===== config.mk =====
export PLATFORM = asap7
export DESIGN_NAME = lvds_panel_seq
export DESIGN_NICKNAME = d
export VERILOG_FILES = /design/src/rtl/lvds_panel_seq_pkg.sv /design/src/rtl/lvds_panel_seq_raster.sv /design/src/rtl/lvds_panel_seq.sv
export SDC_FILE = /design/constraint.sdc
export NUM_CORES = 1
export LEC_CHECK = 0
export ABC_AREA = 1
export BUFFER_PORTS_ARGS = -buffer_cell BUFx4_ASAP7_75t_R
export CORE_ASPECT_RATIO = 1.2
export CORE_MARGIN = 1.5
export CORE_UTILIZATION = 30
export CORNER = WC
export CTS_BUF_LIST = BUFx8_ASAP7_75t_R
export CTS_CLUSTER_DIAMETER = 8
export CTS_CLUSTER_SIZE = 12
export DETAILED_ROUTE_END_ITERATION = 8
export HOLD_SLACK_MARGIN = 15.0
export PLACE_DENSITY = 0.54
export SYNTH_ARGS = -nofsm -noshare
export SYNTH_HDL_FRONTEND = slang
export SYNTH_SLANG_ARGS = --single-unit

===== constraint.sdc =====
# times in ps, capacitances in fF
create_clock -name clk -period 1250 [get_ports clk]
set_input_delay 0 -clock clk [delete_from_list [all_inputs] [get_ports clk]]
set_output_delay 0 -clock clk [all_outputs]
set_load 1 [all_outputs]

===== src/rtl/lvds_panel_seq_pkg.sv =====
// Shared definitions for the LVDS panel sequencer: FSM encodings, raster widths,
// default panel geometry and total-count derivation.
package lvds_panel_seq_pkg;

    typedef enum logic [2:0] {
        ST_OFF        = 3'd0,
        ST_WAIT_LOCK  = 3'd1,
        ST_PANEL_UP   = 3'd2,
        ST_VIDEO_UP   = 3'd3,
        ST_RUN        = 3'd4,
        ST_BL_DOWN    = 3'd5,
        ST_VIDEO_DOWN = 3'd6
    } state_e;

    localparam int POS_W  = 11;
    localparam int ADDR_W = 13;

    localparam int DEF_SCREEN_X = 1366;
    localparam int DEF_SCREEN_Y = 768;
    localparam int DEF_HBLANK   = 50;
    localparam int DEF_VBLANK   = 12;
    localparam int DEF_H_FP     = 8;
    localparam int DEF_HSYNC_W  = 16;
    localparam int DEF_V_FP     = 2;
    localparam int DEF_VSYNC_W  = 4;
    localparam int DEF_WIN_W    = 90;
    localparam int DEF_WIN_H    = 90;
    localparam int DEF_PWR_DLY  = 1024;

    // Total pixels per line or lines per frame: active region plus blanking.
    function automatic int raster_total(input int active, input int blank);
        return active + blank;
    endfunction

endpackage


===== src/rtl/lvds_panel_seq_raster.sv =====
// Raster counter: x/y position, syncs, data enable, frame pulse and image-window
// address. All outputs are registered and describe the position presented that cycle.
module lvds_panel_seq_raster
    import lvds_panel_seq_pkg::*;
#(
    parameter int SCREEN_X = DEF_SCREEN_X,
    parameter int SCREEN_Y = DEF_SCREEN_Y,
    parameter int HBLANK   = DEF_HBLANK,
    parameter int VBLANK   = DEF_VBLANK,
    parameter int H_FP     = DEF_H_FP,
    parameter int HSYNC_W  = DEF_HSYNC_W,
    parameter int V_FP     = DEF_V_FP,
    parameter int VSYNC_W  = DEF_VSYNC_W,
    parameter int WIN_W    = DEF_WIN_W,
    parameter int WIN_H    = DEF_WIN_H
) (
    input  logic              clk,
    input  logic              rst,
    input  logic              run_i,
    output logic [POS_W-1:0]  x_o,
    output logic [POS_W-1:0]  y_o,
    output logic              hsync_o,
    output logic              vsync_o,
    output logic              de_o,
    output logic              frame_start_o,
    output logic              win_valid_o,
    output logic [ADDR_W-1:0] win_addr_o
);

    localparam logic [POS_W-1:0] H_LAST   = POS_W'(raster_total(SCREEN_X, HBLANK) - 1);
    localparam logic [POS_W-1:0] V_LAST   = POS_W'(raster_total(SCREEN_Y, VBLANK) - 1);
    localparam logic [POS_W-1:0] SX       = POS_W'(SCREEN_X);
    localparam logic [POS_W-1:0] SY       = POS_W'(SCREEN_Y);
    localparam logic [POS_W-1:0] HS_START = POS_W'(SCREEN_X + H_FP);
    localparam logic [POS_W-1:0] HS_END   = POS_W'(SCREEN_X + H_FP + HSYNC_W);
    localparam logic [POS_W-1:0] VS_START = POS_W'(SCREEN_Y + V_FP);
    localparam logic [POS_W-1:0] VS_END   = POS_W'(SCREEN_Y + V_FP + VSYNC_W);
    localparam logic [POS_W-1:0] WW       = POS_W'(WIN_W);
    localparam logic [POS_W-1:0] WH       = POS_W'(WIN_H);

    logic              active_q;
    logic [POS_W-1:0]  x_q, x_d, y_q, y_d;
    logic              hs_q, hs_d, vs_q, vs_d, de_q, de_d;
    logic              fs_q, fs_d, wv_q, wv_d;
    logic [ADDR_W-1:0] addr_q, addr_d;

    // The first enabled cycle presents (0,0); the counters advance only once
    // the raster was already running on the previous cycle.
    always_comb begin
        x_d = '0;
        y_d = '0;
        if (run_i && active_q) begin
            if (x_q == H_LAST) begin
                x_d = '0;
                y_d = (y_q == V_LAST) ? '0 : y_q + POS_W'(1);
            end else begin
                x_d = x_q + POS_W'(1);
                y_d = y_q;
            end
        end

        de_d = run_i && (x_d < SX) && (y_d < SY);
        hs_d = !(run_i && (x_d >= HS_START) && (x_d < HS_END));
        vs_d = !(run_i && (y_d >= VS_START) && (y_d < VS_END));
        fs_d = run_i && (x_d == '0) && (y_d == '0);
        wv_d = run_i && (x_d < WW) && (y_d < WH);

        // Window address steps after every window pixel and holds elsewhere,
        // so it equals y*WIN_W+x on each window pixel.
        if (!run_i || fs_d) begin
            addr_d = '0;
        end else if (wv_q) begin
            addr_d = addr_q + ADDR_W'(1);
        end else begin
            addr_d = addr_q;
        end
    end

    always_ff @(posedge clk) begin
        if (rst) begin
            active_q <= 1'b0;
            x_q      <= '0;
            y_q      <= '0;
            hs_q     <= 1'b1;
            vs_q     <= 1'b1;
            de_q     <= 1'b0;
            fs_q     <= 1'b0;
            wv_q     <= 1'b0;
            addr_q   <= '0;
        end else begin
            active_q <= run_i;
            x_q      <= x_d;
            y_q      <= y_d;
            hs_q     <= hs_d;
            vs_q     <= vs_d;
            de_q     <= de_d;
            fs_q     <= fs_d;
            wv_q     <= wv_d;
            addr_q   <= addr_d;
        end
    end

    assign x_o           = x_q;
    assign y_o           = y_q;
    assign hsync_o       = hs_q;
    assign vsync_o       = vs_q;
    assign de_o          = de_q;
    assign frame_start_o = fs_q;
    assign win_valid_o   = wv_q;
    assign win_addr_o    = addr_q;

endmodule


===== src/rtl/lvds_panel_seq.sv =====
// Panel power sequencer and raster controller: waits for DCM lock, steps the panel,
// LVDS and backlight enables in order, and runs the raster while LVDS is enabled.
module lvds_panel_seq
    import lvds_panel_seq_pkg::*;
#(
    parameter int SCREEN_X = DEF_SCREEN_X,
    parameter int SCREEN_Y = DEF_SCREEN_Y,
    parameter int HBLANK   = DEF_HBLANK,
    parameter int VBLANK   = DEF_VBLANK,
    parameter int H_FP     = DEF_H_FP,
    parameter int HSYNC_W  = DEF_HSYNC_W,
    parameter int V_FP     = DEF_V_FP,
    parameter int VSYNC_W  = DEF_VSYNC_W,
    parameter int WIN_W    = DEF_WIN_W,
    parameter int WIN_H    = DEF_WIN_H,
    parameter int PWR_DLY  = DEF_PWR_DLY
) (
    input  logic              clk,
    input  logic              rst,
    input  logic              locked,
    output logic              panel_en,
    output logic              lvds_en,
    output logic              bl_en,
    output logic              hsync,
    output logic              vsync,
    output logic              de,
    output logic [POS_W-1:0]  x,
    output logic [POS_W-1:0]  y,
    output logic              frame_start,
    output logic              win_valid,
    output logic [ADDR_W-1:0] win_addr,
    output logic [2:0]        state
);

    localparam int               CNT_W    = $clog2(PWR_DLY + 1);
    localparam logic [CNT_W-1:0] CNT_LAST = CNT_W'(PWR_DLY - 1);

    state_e           state_q, state_d;
    logic [CNT_W-1:0] cnt_q, cnt_d;
    logic             panel_q, panel_d, lvds_q, lvds_d, bl_q, bl_d;
    logic             dly_done;

    assign dly_done = (cnt_q == CNT_LAST);

    // Delay counter is cleared on every state change; each timed state leaves
    // after exactly PWR_DLY cycles. Lock loss only matters on the way up or in RUN.
    always_comb begin
        state_d = state_q;
        cnt_d   = '0;
        panel_d = panel_q;
        lvds_d  = lvds_q;
        bl_d    = bl_q;
        case (state_q)
            ST_OFF: begin
                state_d = ST_WAIT_LOCK;
                panel_d = 1'b0;
                lvds_d  = 1'b0;
                bl_d    = 1'b0;
            end
            ST_WAIT_LOCK: begin
                panel_d = 1'b0;
                lvds_d  = 1'b0;
                bl_d    = 1'b0;
                if (locked) begin
                    state_d = ST_PANEL_UP;
                    panel_d = 1'b1;
                end
            end
            ST_PANEL_UP: begin
                if (!locked) begin
                    state_d = ST_BL_DOWN;
                    bl_d    = 1'b0;
                end else if (dly_done) begin
                    state_d = ST_VIDEO_UP;
                    lvds_d  = 1'b1;
                end else begin
                    cnt_d = cnt_q + CNT_W'(1);
                end
            end
            ST_VIDEO_UP: begin
                if (!locked) begin
                    state_d = ST_BL_DOWN;
                    bl_d    = 1'b0;
                end else if (dly_done) begin
                    state_d = ST_RUN;
                    bl_d    = 1'b1;
                end else begin
                    cnt_d = cnt_q + CNT_W'(1);
                end
            end
            ST_RUN: begin
                if (!locked) begin
                    state_d = ST_BL_DOWN;
                    bl_d    = 1'b0;
                end
            end
            ST_BL_DOWN: begin
                if (dly_done) begin
                    state_d = ST_VIDEO_DOWN;
                    lvds_d  = 1'b0;
                end else begin
                    cnt_d = cnt_q + CNT_W'(1);
                end
            end
            ST_VIDEO_DOWN: begin
                if (dly_done) begin
                    state_d = ST_WAIT_LOCK;
                    panel_d = 1'b0;
                end else begin
                    cnt_d = cnt_q + CNT_W'(1);
                end
            end
            default: begin
                state_d = ST_OFF;
                panel_d = 1'b0;
                lvds_d  = 1'b0;
                bl_d    = 1'b0;
            end
        endcase
    end

    always_ff @(posedge clk) begin
        if (rst) begin
            state_q <= ST_OFF;
            cnt_q   <= '0;
            panel_q <= 1'b0;
            lvds_q  <= 1'b0;
            bl_q    <= 1'b0;
        end else begin
            state_q <= state_d;
            cnt_q   <= cnt_d;
            panel_q <= panel_d;
            lvds_q  <= lvds_d;
            bl_q    <= bl_d;
        end
    end

    // Raster follows the next-cycle LVDS enable so pixel (0,0) appears together
    // with the first cycle lvds_en reads 1.
    lvds_panel_seq_raster #(
        .SCREEN_X (SCREEN_X),
        .SCREEN_Y (SCREEN_Y),
        .HBLANK   (HBLANK),
        .VBLANK   (VBLANK),
        .H_FP     (H_FP),
        .HSYNC_W  (HSYNC_W),
        .V_FP     (V_FP),
        .VSYNC_W  (VSYNC_W),
        .WIN_W    (WIN_W),
        .WIN_H    (WIN_H)
    ) u_raster (
        .clk           (clk),
        .rst           (rst),
        .run_i         (lvds_d),
        .x_o           (x),
        .y_o           (y),
        .hsync_o       (hsync),
        .vsync_o       (vsync),
        .de_o          (de),
        .frame_start_o (frame_start),
        .win_valid_o   (win_valid),
        .win_addr_o    (win_addr)
    );

    assign panel_en = panel_q;
    assign lvds_en  = lvds_q;
    assign bl_en    = bl_q;
    assign state    = state_q;

endmodule


==> impl_metrics.json, run 1 <==
{
  "run_status": "complete, no violations",
  "clkLatencyLatePin_ps": 75,
  "worstPathArrival_ps": 808,
  "syn_to_final_growth_pct": 17.3,
  "whs_ps": 31.1,
  "dp_hpwl_microns": 839,
  "fill_cells": 878,
  "fin_skew_ps": 3.97,
  "final.period_utilization_pct": 60.6,
  "finalSetupTns_ps": 0,
  "dp_slack_ps": 489,
  "p_switching_mw": 0.0338,
  "rr_startpoint": "cnt_q[0]",
  "m4WireLength_microns": 52,
  "max_freq_mhz": 1320,
  "worst_ir_drop_vdd_v": 0.000530,
  "crit_chain": "NOR2x2 -> NAND2x2 -> NOR2x2 -> AO21x1 -> AOI21x1 -> INVx8 -> NOR2x2 -> OAI21x1 -> INVx2 -> NOR3x1 -> NAND3x1 -> OAI21x1 -> BUFx2 -> NOR2x1",
  "nNetsFinal": 492,
  "ys_ff_latch": 57,
  "critPathRequiredTime_ps": 1300,
  "p_int_mw": 0.0815,
  "diodes": 0,
  "cts.path.max_buffers": 2,
  "rsz0062_at_grt": "false",
  "tightest_slew_ps": 244,
  "ys_warn_count": 1,
  "finalSetupViolCount": 0,
  "vias_per_cell": 5.71,
  "coreArea_sq_um": 175,
  "hold_viol": 0,
  "cts_hold_buf": 5,
  "fp.dieW_microns": 15.2,
  "dieArea_sq_um": 269,
  "pwr_density_cell_nw_per_um2": 1840,
  "fin_ws_ps": 492,
  "pwr-share-comb_pct": 23.3,
  "dr_total_vias": 3424,
  "synth-seq-area-share_pct": 30.8,
  "p_sw_share_pct": 29.1,
  "cts_setup_buffers": 0,
  "syn-cell-area_sq_um": 53.9,
  "design_area_sq_um": 63.2,
  "max-cap-violations": 0,
  "synth.distinct_cells": 31,
  "ioPinCount": 49,
  "first_global_vias": 3387,
  "syn_nets": 440,
  "seq_power_share_pct": 41.7,
  "place_area_sq_um": 60.6,
  "start_util_pct": 30.9,
  "avgSynthCellArea_sq_um": 0.123,
  "drt_wl_total_microns": 1020,
  "crit_type": "register to register",
  "crit_top_cell": "NOR2x2",
  "drc": 0,
  "crit_fanout": 13,
  "clk_pin_slew_worst_paths_ps": 22,
  "clockRootBuffer": "BUFx8",
  "crit_start": "cnt_q[0]",
  "crit_buf_inv": 3,
  "crit_slowest_cell": "AOI21x1",
  "hp-start": "locked",
  "hp-class": "input port to register",
  "avgRoutedWirePerCell_microns": 1.71,
  "drt-initial-drc-count": 37,
  "pwr-share-clk_pct": 35.0,
  "grt-ovfl-total": 0,
  "cts_max_level": 3,
  "fin_crit_ps": 758,
  "slowest_delay_ps": 116,
  "crit_family": "simple AND/OR/NAND/NOR gates",
  "layoutNonFillerInstCount": 600,
  "synth_cells": 437,
  "cts-resized-gates": 0,
  "drt-m2-wl_microns": 409,
  "grt_pass1_wl_microns": 1640,
  "maxSlewViolCount": 0,
  "max-slew-margin-rel_pct": 23.8,
  "drive_above_1_share_pct": 33.0,
  "finalWeightedCongestion": 0.536,
  "m3_length_microns": 537,
  "die_h_microns": 17.7,
  "cts_made_buffers": 9,
  "port_buffers": 48,
  "dr.pass1.iters": 4,
  "tritoncts": "built",
  "power_leakage_nw": 874,
  "clock-sinks": 57,
  "cp-end-kind": "register",
  "track_usage_pct": 4.80,
  "critPathLaunchType": "register",
  "dp_cells": 579,
  "grt_max_degree": 21,
  "rows": 53,
  "drtAntennaViolNets": 0
}
[final cells by class]
class                           count  area, sq um  area share, %
Clock buffer                       10         1.75           2.77
Clock inverter                      6        0.510          0.807
Inverter                           73         3.46           5.47
Multi-Input combinational cell    294         32.4           51.3
Sequential cell                    57         16.6           26.3
Tap cell                          106         3.09           4.89
Timing Repair Buffer               54         5.34           8.44
[cell families (layout without fill, tap and decap cells)]
logic type	count (synthesis)	in the layout	share of synthesized area (%)
AO/OA/AOI/OAI	51	51	10.1
XOR/XNOR	30	30	8.93
buffers and inverters	86	143	8.96
flip-flops	57	57	30.8
AND/OR/NAND/NOR	213	213	41.2
[power groups by stage]
stage | logic (mW) | registers [mW] | clock network, mW
after CTS | 0.0271 | 0.0485 | 0.0417
after global routing | 0.0283 | 0.0486 | 0.0433
after detailed placement | 0.0268 | 0.0499 | 0
after floorplan | 0.0226 | 0.0497 | 0
after global placement | 0.0269 | 0.0499 | 0
final | 0.0270 | 0.0485 | 0.0407
[synthesized netlist by cell type, drive strengths merged]
| master | number | area share, % |
|---|---|---|
| NAND2 | 53 | 9.0 |
| OAI21 | 14 | 3.0 |
| AOI21 | 9 | 1.9 |
| AND2 | 18 | 2.9 |
| OA211 | 3 | 0.65 |
| AND3 | 13 | 2.1 |
| OR4 | 3 | 0.57 |
| NOR3 | 12 | 3.6 |
| BUF | 13 | 2.5 |
| XOR2 | 27 | 8.0 |
| NAND3 | 19 | 5.7 |
| XNOR2 | 3 | 0.89 |
| INV | 73 | 6.4 |
| AND4 | 9 | 1.7 |
| AO21 | 12 | 1.9 |
| NOR2 | 76 | 14 |
| OA22 | 1 | 0.27 |
| OA21 | 12 | 2.3 |
| OR3 | 9 | 1.5 |
| OR2 | 1 | 0.16 |
| DFFHQN | 57 | 31 |
[placed cells by master (no fill, tap or decap), drive strengths merged, types with 13 or more instances in the layout]
| master | n |
|---|---|
| INV | 79 |
| NOR2 | 76 |
| BUF | 64 |
| DFFHQN | 57 |
| NAND2 | 53 |
| XOR2 | 27 |
| NAND3 | 19 |
| AND2 | 18 |
| OAI21 | 14 |
| AND3 | 13 |
[metrics by stage]
stage                     total power [mW]  utilization (%)
after global routing                 0.120             36.2
after detailed placement            0.0767             34.7
after CTS                            0.117             36.2
final                                0.116             36.2
after global placement              0.0768             34.7
after floorplan                     0.0723                -
[registers in the layout, summed over array words and instances, names as in the netlist, 3 cells and up]
| signal | cells |
|---|---|
| u_raster.win_addr_o | 13 |
| cnt_q | 11 |
| u_raster.y_o | 11 |
| u_raster.x_o | 11 |
| state | 3 |
[per-layer routing]
metal | part of all wire (%) | vias up | GRT usage (%)
M1 | - | 1464 | -
M2 | 40 | 1812 | 9.79
M3 | 52 | 113 | 10.2
M4 | 5.1 | 35 | 1.67
M5 | 2.3 | 0 | 1.58
M6 | 0 | 0 | 0
M7 | 0 | - | 0
[final timing paths]
kind,to,slack [ps],depth (start not counted)
hold reg to reg,cnt_q[10],96,2
setup / recovery,u_raster.win_addr_o[4],492,14
hold / removal,state[0],31,5
setup reg to reg,u_raster.win_addr_o[4],492,14
[worst reg2reg max path, stage delays in order (launching register included)]
cell	delay, ps
DFFHQNx1	112
NOR2x2	36
NAND2x2	39
NOR2x2	32
AO21x1	45
AOI21x1	116
INVx8	55
NOR2x2	47
OAI21x1	41
INVx2	19
NOR3x1	23
NAND3x1	31
OAI21x1	17
BUFx2	89
NOR2x1	32
Note: power is estimated with default switching activity, not from simulation.
==> run 2: changes to the inputs <==
==> constraint.sdc (replaced) <==
# times in ps, capacitances in fF
create_clock -name clk -period 700 [get_ports clk]
set_input_delay 0 -clock clk [delete_from_list [all_inputs] [get_ports clk]]
set_output_delay 0 -clock clk [all_outputs]
set_load 1 [all_outputs]
==> run 2 against run 1 <==
  * Critical path type unchanged
  * Cell area up 0.46%
  * Largest cell class unchanged
  * Non-clock buffer count up 4
  * Maximum frequency increased by 14%
  * Register-to-register slack worse by 460 ps
  * Clock power up 79%
  * Die area is the same
  * Sequential power is 79% higher
  * Final cell count is 0.67% higher
  * Core utilization increased by 0.17 points
  * Clock-buffer cell count is 1 lower
  * Critical path depth unchanged
  * Setup slack worse by 460 ps
==> impl_metrics.json, run 2 (synthesis gave the netlist of run 1 again) <==
{
  "coreArea_sq_um": 175,
  "crit_top_cell": "NOR2x2",
  "max-slew-margin-rel_pct": 30.5,
  "holdPathStages": 5,
  "crit_family": "simple AND/OR/NAND/NOR gates",
  "die_h_microns": 17.7,
  "critPathLaunchType": "register",
  "grt_pass1_wl_microns": 1700,
  "cts.path.max_buffers": 2,
  "avgRoutedWirePerCell_microns": 1.73,
  "power_leakage_nw": 882,
  "clockRootBuffer": "BUFx8",
  "grt-ovfl-total": 0,
  "final.period_utilization_pct": 95.4,
  "first_global_vias": 3471,
  "hp-start": "locked",
  "run_status": "complete, no violations",
  "port_buffers": 48,
  "dr_total_vias": 3408,
  "fill_cells": 897,
  "pwr_density_cell_nw_per_um2": 3250,
  "largest_reg_flops": 13,
  "crit_buf_inv": 3,
  "crit_type": "register to register",
  "multi_input_area_sq_um": 32.4,
  "finalSetupViolCount": 0,
  "drc": 0,
  "crit_chain": "NOR2x2 -> NAND2x2 -> NOR2x2 -> AO21x1 -> AOI21x1 -> INVx8 -> NOR2x2 -> OAI21x1 -> INVx2 -> NOR3x1 -> NAND3x1 -> OAI21x1 -> BUFx3 -> NOR2x1",
  "drive_above_1_share_pct": 33.5,
  "fin_crit_ps": 668,
  "clkLatencyLatePin_ps": 75,
  "slowest_delay_ps": 112,
  "tightest_slew_ps": 222,
  "nNetsFinal": 496,
  "dp_hpwl_microns": 851,
  "fin_skew_ps": 3.83,
  "finalWeightedCongestion": 0.528,
  "cp-end-kind": "register",
  "ioPinCount": 49,
  "r2r-end": "u_raster.win_addr_o[4]",
  "diodes": 0,
  "dr.pass1.iters": 2,
  "critPathRequiredTime_ps": 753,
  "clk_pin_slew_worst_paths_ps": 22,
  "ff2ff_setup_slack_ps": 32,
  "cts_made_buffers": 9,
  "dieArea_sq_um": 269,
  "crit_slowest_cell": "DFFHQNx1",
  "clock-sinks": 57,
  "power_mw": 0.207,
  "final_cell_mix": "INVx1 (64), NOR2x1 (61), DFFHQNx1 (57), NAND2x1 (49), BUFx4 (48)",
  "syn_to_final_growth_pct": 17.8,
  "layout_commonest_cell": "INVx1",
  "tritoncts": "built",
  "rows": 53,
  "rsz0062_at_grt": "false",
  "worstPathArrival_ps": 721,
  "cts_max_level": 3,
  "maxSlewViolCount": 0,
  "hold_viol": 0,
  "drt_wl_total_microns": 1050,
  "seq_area_sq_um": 16.6,
  "hp-class": "input port to register",
  "fp.dieW_microns": 15.2,
  "crit_fanout": 13,
  "vias_per_cell": 5.64,
  "track_usage_pct": 4.96,
  "start_util_pct": 30.9,
  "drt-initial-drc-count": 41,
  "worstRegToRegCells": 14,
  "max-cap-violations": 0,
  "rr_startpoint": "cnt_q[0]",
  "cts_setup_buffers": 0,
  "grt_max_degree": 21,
  "worst_ir_drop_vdd_v": 0.00133,
  "max_freq_mhz": 1500,
  "finalSetupTns_ps": 0,
  "drtAntennaViolNets": 0,
  "worstHoldEndpoint": "state[0]"
}
-- run 2: cell count changes in the layout (fill, tap and decap cells not counted), sizes merged --
cell / delta
INV: +1
BUF: +3
-- run 2: worst max path at each step --
| stage | from | endpoint | cells past startpoint |
|---|---|---|---|
| final | cnt_q[0] | u_raster.win_addr_o[4] | 14 |
| after CTS | cnt_q[0] | u_raster.win_addr_o[4] | 14 |
| after global routing | cnt_q[0] | u_raster.win_addr_o[4] | 14 |
| after global placement | cnt_q[0] | u_raster.win_addr_o[4] | 14 |
| after floorplan | cnt_q[0] | u_raster.win_addr_o[0] | 15 |
| after detailed placement | cnt_q[0] | u_raster.win_addr_o[12] | 14 |
-- run 2: worst min-delay path: stages --
cell	delay, ps
BUFx2	19
BUFx4	36
OA21x2	33
AOI21x1	13
OA21x2	24
-- run 2: layout make-up --
| class | instances | share of cell area, % |
|---|---|---|
| multi-input combinational | 294 | 51.1 |
| timing repair buffer | 58 | 8.89 |
| tap | 106 | 4.87 |
| sequential | 57 | 26.2 |
| inverter | 73 | 5.44 |
| clock buffer | 9 | 2.48 |
| clock inverter | 7 | 1.06 |
-- run 2: repair_timing --
item	CTS	global route
endpoints found under the hold margin	19	0
resized for setup	0	0
hold buffers	5	0
-- run 2: layer usage --
metal	GRT usage [%]	part of all wire (%)	up-vias	wire, microns
M1	-	-	1472	-
M2	10.3	41	1793	425
M3	10.4	52	109	542
M4	1.58	4.5	34	47
M5	1.73	2.9	0	30
M6	0	0	0	0
M7	0	0	-	0
-- run 2: stage by stage --
| step | hold slack, ps | setup slack (ps) | area [sq um] | cells | util (%) |
|---|---|---|---|---|---|
| global placement | 71.7 | 42.1 | 60.9 | 583 | 34.9 |
| global route | 28.9 | 1.31 | 63.5 | 604 | 36.4 |
| detailed placement | 73.8 | 33.2 | 60.9 | 583 | 34.9 |
| finish | 29.8 | 32.1 | 63.5 | 604 | 36.4 |
| CTS | 27.4 | 31.9 | 63.5 | 604 | 36.4 |
| floorplan | 37.7 | 107 | 53.9 | 437 | - |
-- run 2: power breakdown --
part           internal [mW]  switching (mW)  leakage, nW
clock                 0.0387          0.0343         41.0
sequential            0.0822         0.00422          146
combinational         0.0223          0.0241          696
total                  0.143          0.0626          882
==> run 3: changes to the inputs <==
--- a/config.mk
+++ b/config.mk
@@ -5,7 +5,7 @@
 export SDC_FILE = /design/constraint.sdc
 export NUM_CORES = 1
 export LEC_CHECK = 0
-export ABC_AREA = 1
+export ABC_AREA = 0
 export BUFFER_PORTS_ARGS = -buffer_cell BUFx4_ASAP7_75t_R
 export CORE_ASPECT_RATIO = 1.2
 export CORE_MARGIN = 1.5
==> run 3 against run 2 <==
  * Combinational power decreased by 84%
  * Sequential power decreased by 10%
  * Cell area decreased by 11%
  * Routed wire length decreased by 3.2%
  * Worst hold slack got worse by 1.4 ps
  * Die area decreased by 8.9%
  * Largest cell class unchanged
==> impl_metrics.json, run 3 <==
{
  "run_status": "complete, no violations",
  "synth-seq-area-share_pct": 34.6,
  "syn_to_final_growth_pct": 17.7,
  "hp-class": "input port to register",
  "clkLatencyLatePin_ps": 74,
  "crit_family": "simple AND/OR/NAND/NOR gates",
  "coreArea_sq_um": 155,
  "worstRegToRegCells": 8,
  "vias_per_cell": 6.59,
  "grt_max_degree": 17,
  "synthTopCellsByCount": "DFFHQNx1 (57), INVx1 (54), AND3x1 (39)",
  "cts_made_buffers": 9,
  "synth_cells": 389,
  "drtAntennaViolNets": 0,
  "synth_top_area_share_pct": 34.6,
  "finalWeightedCongestion": 0.527,
  "async_reset_ff_share_pct": 0,
  "syn_nets": 392,
  "rr_startpoint": "u_raster.x_o[0]",
  "finalSetupTns_ps": 0,
  "layout_commonest_cell": "DFFHQNx1",
  "crit_fanout": 15,
  "synth_top_cell_by_area": "DFFHQNx1",
  "final.period_utilization_pct": 94.6,
  "rsz0062_at_grt": "false",
  "critPathLaunchType": "register",
  "diodes": 0,
  "dr_total_vias": 3546,
  "rows": 50,
  "ys_warn_count": 1,
  "finalSetupViolCount": 0,
  "cp-end-kind": "register",
  "fp.dieW_microns": 14.6,
  "max_freq_mhz": 1510,
  "drt_wl_total_microns": 1010,
  "ys_ff_latch": 57,
  "crit_buf_inv": 1,
  "layoutNonFillerInstCount": 538,
  "crit_start": "u_raster.x_o[0]",
  "dr.pass1.iters": 3,
  "slowest_delay_ps": 131,
  "clk_pin_slew_worst_paths_ps": 21,
  "clock-sinks": 57,
  "fin_skew_ps": 4.09,
  "dp_hpwl_microns": 772,
  "crit_type": "register to register",
  "start_util_pct": 31.0,
  "hold_viol": 0,
  "tightest_slew_ps": 174,
  "largest_reg_flops": 13,
  "max-cap-violations": 0,
  "cts_setup_buffers": 0,
  "crit_top_cell": "OR5x1",
  "holdPathStages": 5,
  "ioPinCount": 49,
  "grt-ovfl-total": 0,
  "fin_crit_ps": 662,
  "dp_cells": 519,
  "port_buffers": 48,
  "crit_chain": "OR3x1 -> OR4x1 -> OR5x1 -> BUFx2 -> XNOR2x2 -> AND2x2 -> OR5x1 -> OA211x2",
  "fill_cells": 769,
  "tritoncts": "built",
  "maxSlewViolCount": 0,
  "cts-resized-gates": 0,
  "drt-initial-drc-count": 72,
  "avgSynthCellArea_sq_um": 0.124,
  "ys.flop_type": "DFFHQNx1",
  "crit_cells": 8,
  "clockRootBuffer": "BUFx8",
  "dieArea_sq_um": 245,
  "avgRoutedWirePerCell_microns": 1.88,
  "power_leakage_nw": 846,
  "synth.distinct_cells": 29,
  "track_usage_pct": 5.06,
  "grt_pass1_wl_microns": 1600,
  "worst_ir_drop_vdd_v": 0.000871,
  "nNetsFinal": 436,
  "first_global_vias": 3234,
  "max-slew-margin-rel_pct": 45.6,
  "hp-start": "locked",
  "synth.area.top_cells": "DFFHQNx1 (35%), AND3x1 (7.1%), XNOR2x2 (6.0%), INVx1 (4.9%), NAND2x1 (4.4%)",
  "drive_above_1_share_pct": 37.0,
  "pwr_density_cell_nw_per_um2": 2750,
  "syn-cell-area_sq_um": 48.1,
  "critPathRequiredTime_ps": 768,
  "drc": 0,
  "die_h_microns": 16.9,
  "crit_slowest_cell": "OR5x1",
  "yosysMostFrequentCell": "DFFHQNx1",
  "cts.path.max_buffers": 2,
  "cts_hold_buf": 3,
  "final_cell_mix": "DFFHQNx1 (57), INVx1 (55), BUFx4 (48), AND3x1 (39), NAND2x1 (24)",
  "cts_max_level": 3,
  "worstPathArrival_ps": 730
}
-- run 3: cell types whose count changed in the layout (fill, tap and decap cells not counted), sizes merged, moves of 8 or more --
| cell | change |
|---|---|
| AND3 | +26 |
| INV | -19 |
| NAND2 | -29 |
| NAND3 | -16 |
| NOR2 | -70 |
| OA211 | +12 |
| OR2 | +10 |
| OR3 | +13 |
| OR4 | +14 |
| OR5 | +8 |
| XNOR2 | +15 |
| XOR2 | -21 |
-- run 3: routing by layer --
| metal | GRT usage (%) | vias up | wire length (microns) |
|---|---|---|---|
| M7 | 0 | - | 0 |
| M6 | 0 | 0 | 0 |
| M5 | 1.40 | 0 | 24 |
| M4 | 1.74 | 36 | 70 |
| M3 | 10.1 | 155 | 494 |
| M2 | 11.3 | 1932 | 423 |
| M1 | - | 1423 | - |
-- run 3: worst paths after layout --
| path | to | slack [ps] |
|---|---|---|
| setup reg to reg | u_raster.win_addr_o[9] | 38 |
| hold / removal | state[2] | 28 |
| hold reg to reg | cnt_q[10] | 95 |
| setup / recovery | u_raster.win_addr_o[9] | 38 |
-- run 3: kinds of logic after synthesis --
kind of cell	Yosys count	synth area share, %
buf+inv	82	9.92
simple gates	158	31.5
xor+xnor	24	8.01
flops	57	34.6
compound gates	68	16.0
-- run 3: per-stage QoR --
stage | setup WS, ps | instance area (sq um) | power (mW) | utilization, % | hold WS [ps]
after floorplan | 8.63 | 48.1 | 0.0857 | - | 41.1
after global placement | 51.5 | 54.2 | 0.0873 | 34.9 | 49.9
after detailed placement | 44.4 | 54.2 | 0.0873 | 34.9 | 49.7
after CTS | 40.0 | 56.6 | 0.156 | 36.4 | 25.9
after global routing | 24.4 | 56.6 | 0.159 | 36.4 | 26.3
final | 38.0 | 56.6 | 0.155 | 36.4 | 28.4
-- run 3: tightest hold or removal path, stage by stage --
cell and delay, ps:
BUFx4 34, OA21x2 29, OA21x2 28, OR3x1 22, INVx1 10
-- run 3: final cells by class --
type | count | area, sq um | area share [%]
clock buffers | 9 | 1.57 | 2.78
clock inverters | 7 | 0.569 | 1.01
inverters | 54 | 2.36 | 4.18
multi-input cells | 250 | 26.7 | 47.2
flip-flops and latches | 57 | 16.6 | 29.4
well taps | 100 | 2.92 | 5.15
repair buffers | 61 | 5.85 | 10.3
-- run 3: power breakdown --
part,total [mW],switching [mW],internal (mW)
sequential,0.0776,0.000838,0.0766
clock,0.0703,0.0326,0.0377
combinational,0.00745,0.00322,0.00356
